**config.mk**
```make
export PLATFORM = ihp-sg13g2
export DESIGN_NAME = pc_sequencer_flat
export DESIGN_NICKNAME = d
export VERILOG_FILES = /design/src/rtl/pc_sequencer_if.sv /design/src/rtl/pc_sequencer.sv /design/src/flat_wrapper.sv
export SDC_FILE = /design/constraint.sdc
export NUM_CORES = 1
export LEC_CHECK = 0
export BUFFER_PORTS_ARGS = -buffer_cell sg13g2_buf_1
export CELL_PAD_IN_SITES_DETAIL_PLACEMENT = 1
export CELL_PAD_IN_SITES_GLOBAL_PLACEMENT = 1
export CORE_AREA = 18 18 185 188
export CTS_CLUSTER_DIAMETER = 200
export CTS_CLUSTER_SIZE = 5
export DETAILED_ROUTE_END_ITERATION = 8
export DIE_AREA = 0 0 203 206
export GPL_ROUTABILITY_DRIVEN = 0
export PLACE_DENSITY_LB_ADDON = 0.05
export SLEW_MARGIN = 20
export SYNTH_ARGS = -nofsm -noshare
export SYNTH_HDL_FRONTEND = slang
export SYNTH_SLANG_ARGS = --single-unit
```
**constraint.sdc**
```tcl
create_clock -name Clock -period 2.3 [get_ports Clock]
set_clock_uncertainty 0.05 [all_clocks]
set_input_delay 0.23 -clock Clock [delete_from_list [all_inputs] [get_ports Clock]]
set_output_delay 0.23 -clock Clock [all_outputs]
set_load 0.005 [all_outputs]
```
**src/rtl/pc_sequencer_if.sv**
```systemverilog
// Fetch/redirect bundle between the PC sequencer and the fetch/decode side.
// The master modport is the sequencer; the slave modport is its environment.
interface pc_sequencer_if;
  logic        FetchReq;
  logic        FetchAck;
  logic        Stall;
  logic [31:0] PcOut;
  logic        BranchTaken;
  logic [15:0] BranchOffset;
  logic        JumpTaken;
  logic [31:0] JumpTarget;
  logic        IllOp;
  logic        IrqReq;
  logic [31:0] XpOut;
  logic        TrapTaken;

  modport master (
    output FetchReq, PcOut, XpOut, TrapTaken,
    input  FetchAck, Stall, BranchTaken, BranchOffset,
    input  JumpTaken, JumpTarget, IllOp, IrqReq
  );

  modport slave (
    input  FetchReq, PcOut, XpOut, TrapTaken,
    output FetchAck, Stall, BranchTaken, BranchOffset,
    output JumpTaken, JumpTarget, IllOp, IrqReq
  );
endinterface

```
**src/rtl/pc_sequencer.sv**
```systemverilog
// Program-counter sequencer: req/ack fetch, next-PC select, trap entry.
// Define PC_SEQ_IRQ_EN to honour IrqReq; otherwise interrupts are ignored.
module pc_sequencer #(
  parameter logic [30:0] RESET_VECTOR = 31'h00000000,
  parameter logic [30:0] ILLOP_VECTOR = 31'h00000004,
  parameter logic [30:0] XADR_VECTOR  = 31'h00000008
) (
  input logic           Clock,
  input logic           Reset,
  pc_sequencer_if.master bus
);
  localparam logic [1:0] BOOT = 2'd0;
  localparam logic [1:0] REQ  = 2'd1;
  localparam logic [1:0] HOLD = 2'd2;

  logic [1:0]  state;
  logic [31:0] pcReg;
  logic [31:0] xpReg;
  logic        trapReg;

  logic [30:0] pcInc;
  logic [30:0] brTgt;
  logic [31:0] nextPc;
  logic        trapHit;
  logic        irqHit;
  logic        advance;

  logic unusedJmp;
  assign unusedJmp = ^bus.JumpTarget[1:0];

`ifdef PC_SEQ_IRQ_EN
  assign irqHit = bus.IrqReq & ~pcReg[31];
`else
  logic unusedIrq;
  assign unusedIrq = ^{bus.IrqReq, XADR_VECTOR};
  assign irqHit = 1'b0;
`endif

  always_comb begin
    pcInc   = pcReg[30:0] + 31'd4;
    brTgt   = pcInc + {{13{bus.BranchOffset[15]}}, bus.BranchOffset, 2'b00};
    trapHit = 1'b0;
    nextPc  = {pcReg[31], pcInc};
    if (bus.IllOp) begin
      nextPc  = {1'b1, ILLOP_VECTOR};
      trapHit = 1'b1;
    end else if (irqHit) begin
`ifdef PC_SEQ_IRQ_EN
      nextPc  = {1'b1, XADR_VECTOR};
`endif
      trapHit = 1'b1;
    end else if (bus.JumpTaken) begin
      // Jumps may leave supervisor mode but never enter it.
      nextPc = {pcReg[31] & bus.JumpTarget[31], bus.JumpTarget[30:2], 2'b00};
    end else if (bus.BranchTaken) begin
      nextPc = {pcReg[31], brTgt};
    end
  end

  always_comb begin
    advance = 1'b0;
    unique case (state)
      REQ:     advance = bus.FetchAck & ~bus.Stall;
      HOLD:    advance = ~bus.Stall;
      default: advance = 1'b0;
    endcase
  end

  always_ff @(posedge Clock) begin
    if (Reset) begin
      state   <= BOOT;
      pcReg   <= {1'b1, RESET_VECTOR};
      xpReg   <= 32'd0;
      trapReg <= 1'b0;
    end else begin
      trapReg <= 1'b0;
      unique case (state)
        BOOT: state <= REQ;
        REQ:  if (bus.FetchAck && bus.Stall) state <= HOLD;
        HOLD: if (!bus.Stall) state <= REQ;
        default: state <= BOOT;
      endcase
      if (advance) begin
        pcReg <= nextPc;
        if (trapHit) begin
          xpReg   <= {pcReg[31], pcInc};
          trapReg <= 1'b1;
        end
      end
    end
  end

  assign bus.FetchReq  = (state == REQ);
  assign bus.PcOut     = pcReg;
  assign bus.XpOut     = xpReg;
  assign bus.TrapTaken = trapReg;
endmodule

```
**src/flat_wrapper.sv**
```systemverilog
// flat-port wrapper written by rule: the top's interface ports become plain ports
module pc_sequencer_flat 
#(
  parameter logic [30:0] RESET_VECTOR = 31'h00000000,
  parameter logic [30:0] ILLOP_VECTOR = 31'h00000004,
  parameter logic [30:0] XADR_VECTOR  = 31'h00000008
)
  (Clock, Reset, bus_FetchReq, bus_PcOut, bus_XpOut, bus_TrapTaken, bus_FetchAck, bus_Stall, bus_BranchTaken, bus_BranchOffset, bus_JumpTaken, bus_JumpTarget, bus_IllOp, bus_IrqReq);
  pc_sequencer_if bus_i ();
  input logic Clock;
  input logic Reset;
  output wire logic [$bits(bus_i.FetchReq)-1:0] bus_FetchReq;
  output wire logic [$bits(bus_i.PcOut)-1:0] bus_PcOut;
  output wire logic [$bits(bus_i.XpOut)-1:0] bus_XpOut;
  output wire logic [$bits(bus_i.TrapTaken)-1:0] bus_TrapTaken;
  input wire logic [$bits(bus_i.FetchAck)-1:0] bus_FetchAck;
  input wire logic [$bits(bus_i.Stall)-1:0] bus_Stall;
  input wire logic [$bits(bus_i.BranchTaken)-1:0] bus_BranchTaken;
  input wire logic [$bits(bus_i.BranchOffset)-1:0] bus_BranchOffset;
  input wire logic [$bits(bus_i.JumpTaken)-1:0] bus_JumpTaken;
  input wire logic [$bits(bus_i.JumpTarget)-1:0] bus_JumpTarget;
  input wire logic [$bits(bus_i.IllOp)-1:0] bus_IllOp;
  input wire logic [$bits(bus_i.IrqReq)-1:0] bus_IrqReq;
  assign bus_FetchReq = bus_i.FetchReq;
  assign bus_PcOut = bus_i.PcOut;
  assign bus_XpOut = bus_i.XpOut;
  assign bus_TrapTaken = bus_i.TrapTaken;
  assign bus_i.FetchAck = bus_FetchAck;
  assign bus_i.Stall = bus_Stall;
  assign bus_i.BranchTaken = bus_BranchTaken;
  assign bus_i.BranchOffset = bus_BranchOffset;
  assign bus_i.JumpTaken = bus_JumpTaken;
  assign bus_i.JumpTarget = bus_JumpTarget;
  assign bus_i.IllOp = bus_IllOp;
  assign bus_i.IrqReq = bus_IrqReq;
  pc_sequencer #(.RESET_VECTOR(RESET_VECTOR), .ILLOP_VECTOR(ILLOP_VECTOR), .XADR_VECTOR(XADR_VECTOR)) u_core (.Clock(Clock), .Reset(Reset), .bus(bus_i));
endmodule
```
==> Yosys cells after proc, flatten, opt, wreduce, memory -nomap -nowiden <==
Cells that the tools add are included.
{ "op_classes": {"n_reduce_logical": 7, "n_addsub": 2, "muxes": 9, "bitwise": 4, "eq_ne": 4} }
{ "op_table": {"columns": ["cell", "n"], "rows": [
  ["$mux 32", 2],
  ["$add 31x3->31 const B", 1],
  ["$add 31x31->31", 1],
  ["$mux 31", 1],
  ["$pmux 2 s3", 1],
  ["$reduce_and 2->1", 3],
  ["$mux 2", 2],
  ["$and 1x1->1", 2],
  ["$eq 2x1->1 const B", 1],
  ["$eq 2x2->1 const B", 1],
  ["$logic_not 2->1", 1],
  ["$mux 1", 2],
  ["$ne 2x1->1 const B", 1],
  ["$ne 2x2->1 const B", 1],
  ["$not 1->1", 2],
  ["$pmux 1 s2", 1],
  ["$reduce_bool 2->1", 1],
  ["$reduce_or 2->1", 1],
  ["$logic_and 1x1->1", 1]
]} }
{ "word_totals": {"out_inout_bits": 66, "in_bits": 56, "register_bits": 67, "elab_cells": 31} }

==> Longest topological paths before layout <==
Gate-level depths: netlist of the first run.
{ "logic_depth": {"ltp_word": 5, "mapped_depth": 19, "ltp_nobuf": 13} }

==> Worst setup path after synthesis of the first run <==
OpenSTA, ideal clock, no wires.
{ "synth_timing": {"path_type": "reg2reg", "from": "register u_core.pcReg[2] (netlist: u_core.bus.PcOut[2])", "to": "register u_core.pcReg[17] (netlist: u_core.bus.PcOut[17])", "period_less_slack_ps": 2463, "setup_slack_ps": -163, "stages_incl_launch_ff": 18, "required_ps": 2125, "setup_ps": 125, "n_path_buf": 4, "arrival_ps": 2288, "path_cell_list": "dfrbpq_1 buf_16 and4_2 buf_2 buf_8 nor4_1 nand3b_1 nor3_2 a221oi_1 buf_4 o21ai_1 a221oi_1 a221oi_1 a221oi_1 nor4_2 mux2_1 o21ai_1 nand3_1"} }
{ "synth_between": {"elab_chain_cells": 5} }
{ "synth_rtl": {"columns": ["item", "line", "text"], "rows": [
  ["start: declaration", "pc_sequencer.sv:17", "logic [31:0] pcReg;"],
  ["start signal: assignment", "pc_sequencer.sv:72", "pcReg <= {1'b1, RESET_VECTOR};"],
  ["start signal: assignment", "pc_sequencer.sv:84", "pcReg <= nextPc;"],
  ["$add 31x3->31 (*)", "pc_sequencer.sv:40", "pcInc = pcReg[30:0] + 31'd4;"],
  ["$add 31x31->31", "pc_sequencer.sv:41", "brTgt = pcInc + {{13{bus.BranchOffset[15]}}, bus.BranchOffset, 2'b00};"],
  ["$mux 31 (*)", "pc_sequencer.sv:55", "end else if (bus.BranchTaken) begin"],
  ["$mux 32 (*)", "pc_sequencer.sv:52", "end else if (bus.JumpTaken) begin"],
  ["$mux 32 (*)", "pc_sequencer.sv:44", "if (bus.IllOp) begin"]
]} }
Every way passes the cells marked *; elsewhere a longest branch is shown, timed or not. The select of a mux whose other input is x is not followed.
A chain may end at the register's enable or synchronous reset.

==> Worst setup path in the final report of the first run <==
Ends and elaborated chain as after synthesis.

==> out/results.ini, run 1 <==
[route]
drt_first_pass_iters=7
drc=0
wl_um=33800
routedWlPerCell_um=28.0
wl_metal3_um=15200
detail-route-antenna-nets=0
first_iter_violations=452
vias=7030
drt-metal2-wl_um=17700
wl_metal4_um=862
vias_per_cell=5.83

[floorplan]
initial_utilization_pct=39.5
die_w_um=203
die_area_um2=41800
die_y_um=206
ios=122
core_um2=27700
tap_cells=0
fp-row-count=44

[sta]
finalHoldViolations=0
fin_crit_ns=2.68
fmaxAchievable_ghz=0.373
slew_violations=0
fin_crit_sh_pct=117
timing.final.ws_setup_ns=-0.382
rsz0062_at_grt=yes
tns_ns=-3.76
drv_fanout=1
worst_slew_pin_slew_ns=0.280
setup_viol=18
slew-limit-headroom_pct=88.9

[setup_path]
reg2reg_from=u_core.bus.PcOut[2]
worst-endpoint-required_ns=2.43
crit_path_end=u_core.bus.PcOut[17]
crit_arrival_ns=2.81
start_kind=flop
crit_chain=buf_8 -> o21ai_1 -> nand3b_1 -> buf_1 -> a221oi_1 -> nor3_2 -> a221oi_1 -> buf_1 -> o21ai_1 -> buf_2 -> a221oi_1 -> a221oi_1 -> buf_2 -> a221oi_1 -> nor4_2 -> buf_1 -> or4_2 -> nand3_1 -> nand3_1
r2r_slack_ns=-0.38
end_kind=flop
cpMaxStageDelayCell=a221oi_1
cpMostUsedCell=a221oi_1
crit_path_max_fanout=5
slowest_delay_ns=0.26
cp-startpoint=u_core.bus.PcOut[2]
r2r_end=u_core.bus.PcOut[17]
rr_worst_depth=19
worstSetupPathType=reg2reg

[synthesis]
yosysWarnings=1
seq_area_frac_synth_pct=28.2
yosysMostFrequentCell=nor2_1
synth_cell_type_count=40
synthTopCellsByArea=dfrbpq_1 (28%), nor2_1 (8.4%), xnor2_1 (6.9%)
yosysTopAreaCell=dfrbpq_1
ys_ff_latch=63
yosys-top-cells-count=nor2_1 (127), a21oi_1 (82), o21ai_1 (67)
synth_ff_type=dfrbpq_1
synth_area_um2=10900
netlist.area_leader.share_pct=28.2
postSynthAreaPerCell_um2=13.0
syn_inst=843

[cells_and_area]
nets=1248
syn2layout_area_growth_pct=30.7
drive_gt1_share_pct=8.96
stdcell_area_um2=14300
n_antenna_cell=0
final_util_pct=51.6
fillers=2121

[clock_network]
cts_made_buffers=17
cts-hold-fix-buffers=0
clock_sinks=63
cts_buffer_depth=2
clock_latency_ns=0.30
h-tree-depth=4
clkTransAtPathRegs_ns=0.03
cts_root_buffer=buf_8
cts_tree=done

[hold_path]
min_from=bus_JumpTarget[24]
hp-class=in2reg

[run_status]
outcome=finished, violations left
violations=max-fanout violations, negative setup slack

[grt]
grt_pass1_wl_um=51400
antenna_found_initial=0
grt_pass1_vias=7350
grt_max_degree=17
grt.overflow.total=0
grt.total_usage_pct=10.7

[placed_design]
hpwl_um=26800
place_area_um2=12800
numPortBuffers=114

[flow_run]
max_cap_viol_count=0

[power_and_ir_drop]
total_power_uw=3620
leakage_uw=0.780
ir_drop_mv=11.2
p_per_area_nw_per_um2=253

## through the flow
step / cells / hold WS [ns] / worst slack, ns
after floorplan: 908 / 0.224 / -0.0764
after global placement: 1131 / 0.236 / -0.291
after detailed placement: 1131 / 0.249 / -0.415
after CTS: 1185 / 0.0816 / -0.281
after global routing: 1205 / 0.0811 / -0.527
final: 1205 / 0.0967 / -0.382
## registers in the layout, indices dropped and copies added (netlist names)
signal                flops
u_core.bus.XpOut         30
u_core.bus.PcOut         30
u_core.bus.TrapTaken      1
u_core.state              2
## worst max-delay path: cells and delay by family, from the launching register on
kind | cells | cell delay (ns)
buf+inv | 6 | 0.64
compound gates | 7 | 1.03
simple gates | 6 | 0.64
flops | 1 | 0.21
## worst min path at each step
stage / cells after the start / endpoint / slack (ns)
after floorplan: 1 / u_core.state[0] / 0.22
after global placement: 1 / u_core.state[0] / 0.24
after detailed placement: 2 / u_core.bus.XpOut[15] / 0.25
after CTS: 3 / u_core.bus.PcOut[24] / 0.08
after global routing: 3 / u_core.bus.PcOut[24] / 0.08
final: 3 / u_core.bus.PcOut[24] / 0.1
## layout by cell type, fill, tap and decap left out, types with 12 or more instances in the layout
| cell | n |
|---|---|
| a21oi_1 | 74 |
| xor2_1 | 14 |
| nor2_1 | 121 |
| xnor2_1 | 52 |
| nor3_1 | 33 |
| a221oi_1 | 26 |
| nand3_1 | 22 |
| nor4_2 | 12 |
| nand2_1 | 62 |
| buf_8 | 12 |
| tiehi | 63 |
| o21ai_1 | 67 |
| buf_2 | 27 |
| buf_16 | 18 |
| and3_1 | 15 |
| buf_1 | 333 |
| inv_1 | 27 |
| dfrbpq_1 | 58 |
| and2_1 | 14 |
| a22oi_1 | 22 |
## power by group
group	internal, uW	switching (uW)
registers	1520	22.1
clock network	1110	463
logic	202	298
total	2840	783
## layer usage
layer | part of all wire, % | up-vias | track usage (%)
Metal1 | - | 3603 | -
Metal2 | 52 | 3304 | 26.7
Metal3 | 45 | 123 | 17.2
Metal4 | 2.6 | 0 | 0.270
Metal5 | 0 | - | 0
## final cells by class
type / instances / area [um^2] / share of cell area (%)
Timing Repair Buffer: 362 / 2950 / 20.7
Sequential cell: 63 / 3100 / 21.7
Clock inverter: 1 / 5.44 / 0.0381
Clock buffer: 31 / 851 / 5.96
Multi-Input combinational cell: 654 / 6740 / 47.2
Tie cell: 67 / 486 / 3.40
Inverter: 27 / 149 / 1.04
## logic make-up after synthesis
family,Yosys count,share of synthesized area (%)
AND/OR/NAND/NOR,370,30.5
buffers and inverters,124,11.4
AO/OA/AOI/OAI,208,19.3
XOR/XNOR,66,8.76
multiplexers,10,1.66
flip-flops,63,28.2
other,2,0.133
## what timing repair did
item                       in CTS  in global routing
setup endpoints to repair      18                 24
setup buffers                  23                 25
gates resized for setup        28                 32
pin swaps                      32                 44
(Power assumes the default switching activity.)
==> run 2: changes to the inputs <==
==> constraint.sdc (replaced) <==
create_clock -name Clock -period 2.3 [get_ports Clock]
set_clock_uncertainty 0.05 [all_clocks]
set_input_delay 0.115 -clock Clock [delete_from_list [all_inputs] [get_ports Clock]]
set_output_delay 0.115 -clock Clock [all_outputs]
set_load 0.005 [all_outputs]
==> out/results.ini, run 2 (synthesis gave the netlist of run 1 again) <==
[power_and_ir_drop]
power_frac_seq_pct=42.7
swShare_pct=21.6
leakage_uw=0.780
p_per_area_nw_per_um2=253
p_int_uw=2830
ir_drop_mv=15.4
combPwrFrac_pct=13.7
switching_power_uw=783
clkPwrFrac_pct=43.5

[sta]
fmaxAchievable_ghz=0.385
worst_slew_pin_slew_ns=0.328
slew-limit-headroom_pct=86.9
rsz0062_at_grt=yes
drv_fanout=1
timing.final.ws_setup_ns=-0.297
fin_crit_sh_pct=113
timing.hold.ws_ns=0.0175
finalHoldViolations=0
fin_crit_ns=2.60
slew_violations=0
tns_ns=-2.90
setup_viol=17

[grt]
grt.total_usage_pct=10.8
grt.overflow.total=0
grt_pass1_wl_um=51900
grt_pass1_vias=7446
antenna_found_initial=0
grt_max_degree=17

[route]
detail-route-antenna-nets=0
vias=7130
routedWlPerCell_um=28.0
wl_um=33900
drc=0
first_iter_violations=511
vias_per_cell=5.89
drt_first_pass_iters=5

[floorplan]
die_y_um=206
fp-row-count=44
initial_utilization_pct=39.5
die_area_um2=41800
die_w_um=203
core_um2=27700
ios=122
tap_cells=0

[hold_path]
hp-class=in2reg

[cells_and_area]
nets=1254
n_antenna_cell=0
mostFrequentLayoutCell=buf_1
syn2layout_area_growth_pct=30.7
final_cell_mix=buf_1 (328), nor2_1 (122), a21oi_1 (72), o21ai_1 (67), tiehi (63)
layout.cells.non_filler=1211
drive_gt1_share_pct=9.17

[clock_network]
clkTransAtPathRegs_ns=0.03
cts_root_buffer=buf_8
cts_buffer_depth=2
cts_tree=done
cts_made_buffers=17
clock_latency_ns=0.30
clock_sinks=63
h-tree-depth=4

[run_status]
outcome=finished, violations left
violations=max-fanout violations, negative setup slack

[setup_path]
crit_buf_inv=6
worstSetupPathType=reg2reg
worst-endpoint-required_ns=2.43
cpLargestDelayFamily=buffers and inverters
crit_arrival_ns=2.72
crit_path_max_fanout=8
crit_chain=buf_2 -> nand3_1 -> buf_1 -> nand2_1 -> a221oi_1 -> buf_2 -> nor3_2 -> a221oi_1 -> buf_2 -> buf_2 -> o21ai_1 -> a22oi_1 -> a221oi_1 -> buf_2 -> nor3_2 -> nor4_2 -> mux2_1 -> o21ai_1 -> nand3_1
slowest_delay_ns=0.22
start_kind=flop
end_kind=flop
cpMostUsedCell=buf_2
cpMaxStageDelayCell=dfrbpq_2

[placed_design]
numPortBuffers=114
placedCellCount=1124
hpwl_um=26900

[flow_run]
max_cap_viol_count=0

## run 2: power by group through the flow
stage	Clock (uW)	Sequential [uW]	Combinational [uW]
floorplan	0	1550	319
global placement	0	1560	441
detailed placement	0	1560	455
CTS	1590	1550	485
global route	1650	1550	550
finish	1580	1550	497
## run 2: timing repair
item / 4_1_cts / 5_1_grt
setup buffers: 30 / 18
endpoints found under the hold margin: 9 / 0
hold buffers: 10 / 0
pin swaps: 46 / 32
setup endpoints to repair: 17 / 22
gates resized for setup: 35 / 19
## run 2: cell type report
type / instances / area (um^2)
Clock inverter: 1 / 5.44
Multi-Input combinational cell: 654 / 6760
Timing Repair Buffer: 368 / 2950
Fill cell: 2119 / 13400
Tie cell: 67 / 486
Inverter: 27 / 149
Sequential cell: 63 / 3100
Clock buffer: 31 / 851
## run 2: worst register-to-register path: stages, from the launching register on
cell and delay (ns):
dfrbpq_2 0.22, buf_2 0.10, nand3_1 0.19, buf_1 0.13, nand2_1 0.04, a221oi_1 0.07, buf_2 0.11, nor3_2 0.09
a221oi_1 0.06, buf_2 0.12, buf_2 0.08, o21ai_1 0.15, a22oi_1 0.11, a221oi_1 0.20, buf_2 0.15, nor3_2 0.04
nor4_2 0.20, mux2_1 0.20, o21ai_1 0.08, nand3_1 0.07
## run 2: worst paths after layout
check                                            end  cells after the start            startpoint  slack, ns
worst max-delay path            u_core.bus.PcOut[17]                     19   u_core.bus.PcOut[2]      -0.30
worst max register to register  u_core.bus.PcOut[17]                     19   u_core.bus.PcOut[2]      -0.30
worst min register to register  u_core.bus.XpOut[15]                      2  u_core.bus.XpOut[15]       0.26
worst min-delay path            u_core.bus.PcOut[19]                      3    bus_JumpTarget[19]       0.02
## run 2: through the flow
stage / power, uW / instance area (um^2) / util [%] / setup slack [ns]
global route: 3740 / 14300 / 51.6 / -0.508
CTS: 3620 / 14200 / 51.1 / -0.194
global placement: 2000 / 12700 / 45.8 / -0.208
floorplan: 1870 / 11400 / - / -0.0764
detailed placement: 2010 / 12700 / 45.8 / -0.360
finish: 3620 / 14300 / 51.6 / -0.297
## run 2: routing by layer
layer   wire length, um  vias to the layer above  GRT usage (%)
Metal5                0                        -              0
Metal4             1230                        0          0.335
Metal3            15300                      193           17.1
Metal2            17300                     3332           27.0
Metal1                -                     3605              -
